$ cat src/rtl/dpm_arbiter.sv
`default_nettype none
// ============================================================================
// Module   : dpm_arbiter
// Brief    : Two-client round-robin arbiter for the write and read ports of
//            dual_port_memory, with 1-cycle read response routing and
//            deterministic same-address write/read collision handling.
//            Optional macro DPM_ARB_RAW_BYPASS_EN: collisions do not stall the
//            read; the write data is forwarded into the response instead.
// Revision : 1.0 - initial release
// ============================================================================
module dpm_arbiter #(
    parameter int DATA_WIDTH = 32,
    parameter int ADDR_WIDTH = 8
) (
    input  logic                  clk,
    input  logic                  rst_n,
    // client A
    input  logic                  a_wr_req,
    input  logic [ADDR_WIDTH-1:0] a_wr_addr,
    input  logic [DATA_WIDTH-1:0] a_wr_data,
    output logic                  a_wr_gnt,
    input  logic                  a_rd_req,
    input  logic [ADDR_WIDTH-1:0] a_rd_addr,
    output logic                  a_rd_gnt,
    output logic                  a_rd_valid,
    output logic [DATA_WIDTH-1:0] a_rd_data,
    // client B
    input  logic                  b_wr_req,
    input  logic [ADDR_WIDTH-1:0] b_wr_addr,
    input  logic [DATA_WIDTH-1:0] b_wr_data,
    output logic                  b_wr_gnt,
    input  logic                  b_rd_req,
    input  logic [ADDR_WIDTH-1:0] b_rd_addr,
    output logic                  b_rd_gnt,
    output logic                  b_rd_valid,
    output logic [DATA_WIDTH-1:0] b_rd_data,
    // memory side
    output logic                  mem_wr_en,
    output logic [ADDR_WIDTH-1:0] mem_wr_addr,
    output logic [DATA_WIDTH-1:0] mem_wr_data,
    output logic                  mem_rd_en,
    output logic [ADDR_WIDTH-1:0] mem_rd_addr,
    input  logic [DATA_WIDTH-1:0] mem_rd_data
);

    localparam logic c_SIDE_A = 1'b0;
    localparam logic c_SIDE_B = 1'b1;

    logic                  r_wr_prio;
    logic                  r_rd_prio;
    logic                  r_rsp_pend;
    logic                  r_rsp_owner;

    logic                  w_wr_gnt_a;
    logic                  w_wr_gnt_b;
    logic                  w_wr_any;
    logic [ADDR_WIDTH-1:0] w_wr_addr;
    logic [DATA_WIDTH-1:0] w_wr_data;
    logic                  w_rd_sel_a;
    logic                  w_rd_sel_b;
    logic [ADDR_WIDTH-1:0] w_rd_sel_addr;
    logic                  w_hazard;
    logic                  w_rd_stall;
    logic                  w_rd_gnt_a;
    logic                  w_rd_gnt_b;
    logic [DATA_WIDTH-1:0] w_rsp_data;

    // Write port round-robin; grants are forced low while reset is asserted.
    always_comb begin
        w_wr_gnt_a = rst_n & a_wr_req & (~b_wr_req | (r_wr_prio == c_SIDE_A));
        w_wr_gnt_b = rst_n & b_wr_req & (~a_wr_req | (r_wr_prio == c_SIDE_B));
        w_wr_any   = w_wr_gnt_a | w_wr_gnt_b;
        w_wr_addr  = '0;
        w_wr_data  = '0;
        if (w_wr_gnt_a) begin
            w_wr_addr = a_wr_addr;
            w_wr_data = a_wr_data;
        end else if (w_wr_gnt_b) begin
            w_wr_addr = b_wr_addr;
            w_wr_data = b_wr_data;
        end
    end

    // Read port round-robin candidate, then collision check against the write.
    always_comb begin
        w_rd_sel_a    = a_rd_req & (~b_rd_req | (r_rd_prio == c_SIDE_A));
        w_rd_sel_b    = b_rd_req & (~a_rd_req | (r_rd_prio == c_SIDE_B));
        w_rd_sel_addr = w_rd_sel_a ? a_rd_addr : (w_rd_sel_b ? b_rd_addr : '0);
        // A same-address read/write pair is a read-after-write hazard.
        w_hazard      = w_wr_any & (w_rd_sel_a | w_rd_sel_b) & (w_wr_addr == w_rd_sel_addr);
`ifdef DPM_ARB_RAW_BYPASS_EN
        w_rd_stall    = 1'b0;
`else
        // Hold the read one cycle so it observes the freshly written word.
        w_rd_stall    = w_hazard;
`endif
        w_rd_gnt_a    = rst_n & w_rd_sel_a & ~w_rd_stall;
        w_rd_gnt_b    = rst_n & w_rd_sel_b & ~w_rd_stall;
    end

    assign a_wr_gnt    = w_wr_gnt_a;
    assign b_wr_gnt    = w_wr_gnt_b;
    assign a_rd_gnt    = w_rd_gnt_a;
    assign b_rd_gnt    = w_rd_gnt_b;
    assign mem_wr_en   = w_wr_any;
    assign mem_wr_addr = w_wr_addr;
    assign mem_wr_data = w_wr_data;
    assign mem_rd_en   = w_rd_gnt_a | w_rd_gnt_b;
    assign mem_rd_addr = w_rd_gnt_a ? a_rd_addr : (w_rd_gnt_b ? b_rd_addr : '0);

    // Priority flips to the losing side after every grant on that port.
    always_ff @(posedge clk or negedge rst_n) begin
        if (!rst_n) begin
            r_wr_prio <= c_SIDE_A;
            r_rd_prio <= c_SIDE_A;
        end else begin
            if (w_wr_gnt_a)      r_wr_prio <= c_SIDE_B;
            else if (w_wr_gnt_b) r_wr_prio <= c_SIDE_A;
            if (w_rd_gnt_a)      r_rd_prio <= c_SIDE_B;
            else if (w_rd_gnt_b) r_rd_prio <= c_SIDE_A;
        end
    end

    // Track which client owns the response arriving on the next cycle.
    always_ff @(posedge clk or negedge rst_n) begin
        if (!rst_n) begin
            r_rsp_pend  <= 1'b0;
            r_rsp_owner <= c_SIDE_A;
        end else begin
            r_rsp_pend <= w_rd_gnt_a | w_rd_gnt_b;
            if (w_rd_gnt_a)      r_rsp_owner <= c_SIDE_A;
            else if (w_rd_gnt_b) r_rsp_owner <= c_SIDE_B;
        end
    end

`ifdef DPM_ARB_RAW_BYPASS_EN
    logic                  r_byp_sel;
    logic [DATA_WIDTH-1:0] r_byp_data;

    // Capture colliding write data; the memory would return the old word.
    always_ff @(posedge clk or negedge rst_n) begin
        if (!rst_n) begin
            r_byp_sel  <= 1'b0;
            r_byp_data <= '0;
        end else begin
            r_byp_sel <= w_hazard & (w_rd_gnt_a | w_rd_gnt_b);
            if (w_hazard) r_byp_data <= w_wr_data;
        end
    end

    assign w_rsp_data = r_byp_sel ? r_byp_data : mem_rd_data;
`else
    assign w_rsp_data = mem_rd_data;
`endif

    assign a_rd_valid = r_rsp_pend & (r_rsp_owner == c_SIDE_A);
    assign b_rd_valid = r_rsp_pend & (r_rsp_owner == c_SIDE_B);
    assign a_rd_data  = a_rd_valid ? w_rsp_data : '0;
    assign b_rd_data  = b_rd_valid ? w_rsp_data : '0;

endmodule
`default_nettype wire

$ cat config.mk
export PLATFORM = ihp-sg13g2
export DESIGN_NAME = dpm_arbiter
export DESIGN_NICKNAME = d
export VERILOG_FILES = /design/src/rtl/dpm_arbiter.sv
export SDC_FILE = /design/constraint.sdc
export NUM_CORES = 1
export LEC_CHECK = 0
export BUFFER_PORTS_ARGS = -buffer_cell sg13g2_buf_4
export CAP_MARGIN = 20
export CORE_ASPECT_RATIO = 1.5
export CORE_UTILIZATION = 34
export CTS_BUF_LIST = sg13g2_buf_16
export DETAILED_ROUTE_END_ITERATION = 7
export GPL_ROUTABILITY_DRIVEN = 1
export PLACE_DENSITY = 0.95
export SLEW_MARGIN = 15
export SYNTH_ARGS = -nofsm -noshare
export SYNTH_HDL_FRONTEND = slang
export SYNTH_SLANG_ARGS = --single-unit
$ cat constraint.sdc
create_clock -name clk -period 4.35 [get_ports clk]
set_clock_uncertainty 0.1 [all_clocks]
set_input_delay 0.6525 -clock clk [delete_from_list [all_inputs] [get_ports clk]]
set_output_delay 0.6525 -clock clk [all_outputs]
set_load 0.01 [all_outputs]
==> results.ini, run 1 <==
[run_status]
status=finished, final reports clean

[finish]
fillCellCount=209
mostFrequentLayoutCells=buf_4 (253), and2_1 (89), a22oi_1 (48)
finalNonFillerCells=498
mostFrequentLayoutCell=buf_4
drive_gt1_share_pct=52.2
syn_to_final_growth_pct=157
multi_input_area_mm2=0.00171
sequential_cell_area_um2=196
n_antenna_cell=0
final_nets=634

[logic_synthesis]
yosysSeqAreaShare_pct=8.28
syn_inst=245
ys_ff_latch=4
syn_area_mm2=0.00237
avgSynthCellArea_um2=9.67
yosysWarnings=1
yosys.cell_types.count=20
syn-num-nets=379

[critical_path]
path_max_fanout=8
timing.rr.start=r_rd_prio$_DFFE_PN0P_
r2r_end=r_rd_prio$_DFFE_PN0P_
arrival_ns=2.29
start_kind=input port
ff2ff_setup_slack_ns=2.58
critPathCaptureType=output pin
path_class=in -> out
required_ns=3.60
rr_worst_depth=8
endpoint=mem_rd_addr[4]
cp-startpoint=rst_n

[routing]
wl_per_cell_um=32.7
drtIter0Drc=241
drt_first_pass_iters=4
num_vias=2747
antenna_left=0
drcViolationCount=0
vias_per_cell=5.52
routed_wl_um=16300

[clocking]
cts_buffer_depth=2
root_buffer=buf_16
path_clk_slew_ns=0.02
htree_levels=1
cts_tree=built
cts-resized-gates=0
clock-sinks=4
numCtsBuffers=3
hold_buffers=0
clk_latency_ns=0.12
cts_setup_buffers=0

[power_and_ir_drop]
power.internal_uw=312
ir_worst_vdd_mv=2.65
total_power_uw=451
seqPwrFrac_pct=13.1
power_density_mw_per_mm2=74.0
switching_share_pct=30.9
switchingPower_uw=139
pwr-share-clk_pct=27.6
p_leak_uw=0.128
combPwrFrac_pct=59.3

[grt]
grt_pass1_vias=2610
antenna_found_initial=0
grt_util_all_layers_pct=15.3
grt_pass1_wl_um=22700
grt_max_degree=9
overflow=0

[floorplan]
n_tap_cell=0
row_count=26
die_w_um=103
start_util_pct=35.6
core_area_mm2=0.00665
num_io_pins=254
die_y_um=137
dieArea_mm2=0.0142

[timing]
final-hold-violation-count=0
setup_viol=0
totalNegativeSetupSlack_ns=0
timing.final.crit_period_ns=3.05
slew_headroom_pct=85.0
rsz0062_at_grt=no
timing.hold.ws_ns=0.260
tightest_slew_ns=0.376
fin_crit_sh_pct=70.1
slew_viol_final=0
max_freq_ghz=0.328
fanout_violations=0

[place]
numPortBuffers=253
gp_congestion=0.639
dp_cells=495
dp_hpwl_um=14100

[job]
cap_violations=0

[min_path]
hp-class=reg -> reg

synthesized netlist by cell type:
library cell   n  area share [%]
buf_8          1             1.0
inv_1         43             9.9
nand4_1        2            0.92
a22oi_1       48              22
nor2b_1        3             1.1
nor2_2         2            0.92
and2_1        89              34
buf_4          6             3.7
nand2_2        1            0.46
xnor2_1        7             4.3
nor2_1        11             3.4
nand2b_1       2            0.77
nor3_1         1            0.38
a21o_1         1            0.54
buf_1         16             4.9
dfrbpq_1       4             8.3
nand2b_2       1            0.61
nand2_1        2            0.61
o21ai_1        4             1.5
xor2_1         1            0.61
critical path, stage by stage:
cell,delay (ns)
buf_4,0.07
buf_1,0.14
buf_1,0.21
and2_1,0.13
a22oi_1,0.10
xnor2_1,0.11
nand4_1,0.13
o21ai_1,0.34
buf_1,0.24
nor2_1,0.08
buf_4,0.09
layer usage:
layer | up-vias | routed length [um] | part of all wire (%) | track usage [%]
Metal5 | - | 0 | 0 | 0
Metal4 | 0 | 1360 | 8.4 | 2.46
Metal3 | 178 | 7330 | 45 | 23.2
Metal2 | 1280 | 7570 | 47 | 37.8
Metal1 | 1289 | - | - | -
through the flow:
step                utilization [%]  area [um^2]  setup slack [ns]
floorplan                         -         2370              1.93
global placement               89.6         5960              1.48
detailed placement             89.6         5960              1.41
CTS                            91.7         6100              1.35
global route                   91.7         6100              1.17
finish                         91.7         6100              1.30
worst min-delay path by stage:
stage	start	to	slack, ns	depth (start not counted)
after floorplan	r_rsp_owner$_DFFE_PN0P_	r_rsp_owner$_DFFE_PN0P_	0.19	2
final	r_wr_prio$_DFFE_PN0P_	r_wr_prio$_DFFE_PN0P_	0.26	1
after global placement	r_rsp_owner$_DFFE_PN0P_	r_rsp_owner$_DFFE_PN0P_	0.22	2
after CTS	r_wr_prio$_DFFE_PN0P_	r_wr_prio$_DFFE_PN0P_	0.25	1
after global routing	r_wr_prio$_DFFE_PN0P_	r_wr_prio$_DFFE_PN0P_	0.26	1
after detailed placement	r_wr_prio$_DFFE_PN0P_	r_wr_prio$_DFFE_PN0P_	0.22	1
area by class of cell:
type,instances,share of cell area [%]
repair buffers,273,62.6
multi-input cells,175,28.1
inverters,43,3.84
flip-flops and latches,4,3.21
clock buffers,3,2.23
power groups by stage:
stage          clock network (uW)  logic [uW]  registers (uW)
6_report                      125         267            59.0
5_1_grt                       126         283            59.2
4_1_cts                       125         266            58.8
3_5_place_dp                    0         261            58.0
3_3_place_gp                    0         253            58.1
2_1_floorplan                   0        95.2            57.2
cell families (layout without fill, tap and decap cells):
group / count (synthesis) / in the layout / share of synthesized area (%)
flops: 4 / 4 / 8.28
compound gates: 53 / 53 / 24.1
simple gates: 114 / 114 / 43.3
xor+xnor: 8 / 8 / 4.90
buf+inv: 66 / 319 / 19.5
registers in the layout, summed over array words and instances (netlist names):
name / cells
r_wr_prio: 1
r_rsp_pend: 1
r_rd_prio: 1
r_rsp_owner: 1
Power figures use the tool's default switching activity.
==> run 2, diff against run 1 <==
- CORE_UTILIZATION: 34 -> 28
- PLACE_DENSITY: 0.95 -> 0.86
- clock period: 4.35 -> 2.6 ns (I/O delays scaled with it)
==> results.ini, run 2 (synthesis results as in run 1) <==
[timing]
slew_headroom_pct=88.8
rsz0062_at_grt=no
fanout_violations=0
tightest_slew_ns=0.281
timing.hold.ws_ns=0.227
slew_viol_final=0
setup_viol=0
totalNegativeSetupSlack_ns=0
timing.final.crit_period_ns=2.14
fin_crit_sh_pct=82.5
final-hold-violation-count=0
max_freq_ghz=0.466

[power_and_ir_drop]
ir_worst_vdd_mv=1.14
power_density_mw_per_mm2=119
p_leak_uw=0.200

[finish]
drive_gt1_share_pct=51.9
finalNonFillerCells=501
n_antenna_cell=0
mostFrequentLayoutCells=buf_4 (253), and2_1 (89), a22oi_1 (48)
mostFrequentLayoutCell=buf_4
fillCellCount=408
syn_to_final_growth_pct=158
final_nets=637

[critical_path]
path_class=in -> out
path_max_fanout=8
critPathTopFamily=simple AND/OR/NAND/NOR gates
cpMaxStageDelayCell=a22oi_1
critPathBufInv=3
ff2ff_setup_slack_ns=0.98
critPathCaptureType=output pin
rr_worst_depth=9
cp_cell_sequence=buf_4 -> nand2_1 -> and2_1 -> a22oi_1 -> xnor2_1 -> nand4_1 -> o21ai_1 -> buf_1 -> nor2_1 -> buf_4
r2r_end=r_rd_prio$_DFFE_PN0P_
timing.rr.start=r_wr_prio$_DFFE_PN0P_
required_ns=2.11
start_kind=input port
arrival_ns=1.65
cpMostUsedCell=buf_4
cpPeakStageDelay_ns=0.20

[grt]
overflow=0
grt_pass1_wl_um=20300
antenna_found_initial=0
grt_pass1_vias=2510
grt_max_degree=9
grt_util_all_layers_pct=11.8

[floorplan]
dieArea_mm2=0.0163
row_count=29
core_area_mm2=0.00816
die_y_um=148
die_w_um=110
n_tap_cell=0
start_util_pct=29.1
num_io_pins=254

[place]
dp_cells=498
gp_congestion=0.632
numPortBuffers=253
dp_hpwl_um=13300

[routing]
drt_first_pass_iters=4
routed_wl_um=14300
antenna_left=0
drcViolationCount=0
vias_per_cell=4.94
drtIter0Drc=167
wl_per_cell_um=28.5
num_vias=2473

[min_path]
min_to=r_wr_prio$_DFFE_PN0P_
min_from=r_wr_prio$_DFFE_PN0P_
hold_depth=1
hp-class=reg -> reg

[clocking]
cts_tree=built
clk_latency_ns=0.12
numCtsBuffers=3
path_clk_slew_ns=0.02
hold_buffers=0
cts_setup_buffers=0
cts_buffer_depth=2
clock-sinks=4
root_buffer=buf_16
cts-resized-gates=0
htree_levels=1

[job]
cap_violations=0

[run_status]
status=finished, final reports clean

[run 2: routing by layer]
metal	track usage, %	routed length (um)	part of all wire [%]
Metal2	28.3	6940	49
Metal3	19.1	6760	47
Metal4	1.02	559	3.9
Metal5	0	16	0.11
[run 2: worst max-delay path by stage]
stage,start,end,slack [ns],depth (start not counted)
after floorplan,rst_n,mem_rd_en,0.70,9
after global placement,b_wr_req,mem_rd_en,0.54,10
after detailed placement,b_wr_req,mem_rd_en,0.49,10
after CTS,b_wr_req,mem_rd_en,0.49,10
after global routing,b_wr_req,mem_rd_en,0.36,10
final,b_wr_req,mem_rd_en,0.46,10
[run 2: worst register-to-register path, delay by kind of cell (launching register included)]
| family | cells | stage delay [ns] |
|---|---|---|
| xor gates and xnor gates | 1 | 0.14 |
| DFF | 1 | 0.18 |
| buffers and inverters | 1 | 0.19 |
| and+or+nand+nor | 4 | 0.49 |
| AOI/OAI and AO/OA | 3 | 0.41 |
[run 2: layout make-up]
type / count / area (um^2) / share of cell area [%]
sequential: 4 / 196 / 3.20
multi-input combinational: 175 / 1710 / 28.0
clock buffer: 3 / 136 / 2.22
inverter: 43 / 234 / 3.83
timing repair buffer: 276 / 3840 / 62.8
[run 2: per-stage QoR]
step | utilization [%] | total power (uW) | setup WS [ns] | area (um^2)
global placement | 73.3 | 524 | 0.540 | 5980
finish | 75.0 | 730 | 0.455 | 6120
CTS | 75.0 | 734 | 0.487 | 6120
detailed placement | 73.3 | 532 | 0.489 | 5980
global route | 75.0 | 768 | 0.356 | 6120
floorplan | - | 255 | 0.700 | 2370
[run 2: power breakdown]
part / internal (uW) / switching (uW)
Combinational: 262 / 173
Sequential: 92.6 / 4.04
Clock: 167 / 30.9
==> run 3, diff against run 2 <==
- ABC_AREA: unset -> 1
- CORE_UTILIZATION: 28 -> 34
- PLACE_DENSITY: 0.86 -> 0.9
- clock period: 2.6 -> 2 ns (I/O delays scaled with it)
==> results.ini, run 3 <==
[finish]
mostFrequentLayoutCell=buf_4
n_antenna_cell=0
sequential_cell_area_um2=196
syn_to_final_growth_pct=138
final_nets=748
drive_gt1_share_pct=44.0
fillCellCount=324
multi_input_area_mm2=0.00197
mostFrequentLayoutCells=buf_4 (253), inv_1 (89), nor2_1 (80)

[power_and_ir_drop]
p_leak_uw=0.156
ir_worst_vdd_mv=1.48
power_density_mw_per_mm2=143

[clocking]
numCtsBuffers=3
cts-resized-gates=0
cts_tree=built
clk_latency_ns=0.12
root_buffer=buf_16
cts_setup_buffers=0
htree_levels=1
hold_buffers=0
clock-sinks=4
path_clk_slew_ns=0.02
cts_buffer_depth=2

[routing]
routed_wl_um=15500
drtIter0Drc=183
drt_first_pass_iters=4
antenna_left=0
wl_per_cell_um=25.4
num_vias=2913
vias_per_cell=4.76
drcViolationCount=0

[grt]
grt_pass1_vias=2859
overflow=0
grt_max_degree=9
grt_pass1_wl_um=22400
antenna_found_initial=0
grt_util_all_layers_pct=13.3

[logic_synthesis]
avgSynthCellArea_um2=7.90
synth_top_area_share_pct=20.9
syn-num-nets=485
yosys.cell_types.count=18
ys.flop_type=dfrbpq_1
yosysWarnings=1
syn_inst=351
ys_ff_latch=4
yosys-top-cells-count=inv_1 (89), nor2_1 (80), nand2_1 (73)
netlist.top_cell.by_area=nor2_1
syn_area_mm2=0.00277
yosysMostFrequentCell=inv_1
synthTopCellsByArea=nor2_1 (21%), nand2_1 (19%), inv_1 (17%)
yosysSeqAreaShare_pct=7.07

[job]
cap_violations=0

[critical_path]
required_ns=1.60
start_kind=input port
critPathCaptureType=output pin
path_class=in -> out
path_max_fanout=8
arrival_ns=1.41

[timing]
max_freq_ghz=0.553
slew_viol_final=0
timing.hold.ws_ns=0.213
rsz0062_at_grt=no
setup_viol=0
tightest_slew_ns=0.197
fin_crit_sh_pct=90.5
final-hold-violation-count=0
timing.final.crit_period_ns=1.81
fanout_violations=0
slew_headroom_pct=92.1
totalNegativeSetupSlack_ns=0

[run_status]
status=finished, final reports clean

[place]
numPortBuffers=253
gp_congestion=0.661
dp_hpwl_um=14300

[floorplan]
dieArea_mm2=0.0158
die_w_um=109
n_tap_cell=0
start_util_pct=35.7
row_count=28
core_area_mm2=0.00777
num_io_pins=254
die_y_um=146

[min_path]
hp-class=reg -> reg

[run 3: cell types whose count changed after synthesis, sizes merged, moves of 9 or more]
cell   previous run  this run
and2             89         0
nor2             13        85
o21ai             4        37
a22oi            48         2
nand3             0        16
buf              23        14
inv              43        90
nand2             3        80
[run 3: layer usage]
| metal | global-route usage (%) | wire, um |
|---|---|---|
| Metal2 | 28.9 | 6540 |
| Metal3 | 24.5 | 8520 |
| Metal4 | 0.0604 | 493 |
| Metal5 | 0 | 0 |
[run 3: cell type report]
type / instances / share of cell area (%)
inverters: 90 / 7.45
repair buffers: 272 / 57.7
clock buffers: 3 / 2.06
flip-flops and latches: 4 / 2.97
multi-input cells: 243 / 29.8
[run 3: through the flow]
stage	utilization (%)	power [uW]	setup WS, ns	instances	area, um^2
after floorplan	-	314	0.483	351	2770
after global placement	83.2	667	0.261	609	6470
after detailed placement	83.2	679	0.218	609	6470
after CTS	84.9	946	0.214	612	6600
after global routing	84.9	996	0.0987	612	6600
final	84.9	945	0.191	612	6600
[run 3: critical path: stages]
cell	delay, ns
buf_4	0.08
inv_1	0.05
nor2_2	0.12
nor3_1	0.08
nor2_1	0.13
nand2_1	0.09
nand2_1	0.05
nor2_1	0.04
nor2b_1	0.08
nand2_2	0.05
nand2_2	0.12
nor2_1	0.10
buf_4	0.12
[run 3: cells by family after synthesis]
kind of cell           Yosys count  synth area share, %
AO/OA/AOI/OAI                   43                 14.2
XOR/XNOR                         3                 1.57
buffers and inverters          104                 21.9
flip-flops                       4                 7.07
AND/OR/NAND/NOR                197                 55.2
[run 3: power breakdown]
part | total (uW) | internal (uW) | switching [uW]
logic | 557 | 314 | 243
registers | 125 | 119 | 5.84
clock network | 263 | 217 | 45.3
total | 945 | 651 | 294
[run 3: final timing paths]
kind | start | endpoint | slack [ns] | depth (start not counted)
max | a_rd_req | mem_rd_addr[7] | 0.19 | 13
min reg2reg | r_rsp_owner$_DFFE_PN0P_ | r_rsp_owner$_DFFE_PN0P_ | 0.21 | 2
min | r_rsp_owner$_DFFE_PN0P_ | r_rsp_owner$_DFFE_PN0P_ | 0.21 | 2
max in group asynchronous | rst_n | r_rd_prio$_DFFE_PN0P_ | 1.28 | 2
min in group asynchronous | rst_n | r_wr_prio$_DFFE_PN0P_ | 0.50 | 2
max reg2reg | r_rd_prio$_DFFE_PN0P_ | r_rd_prio$_DFFE_PN0P_ | 0.61 | 11
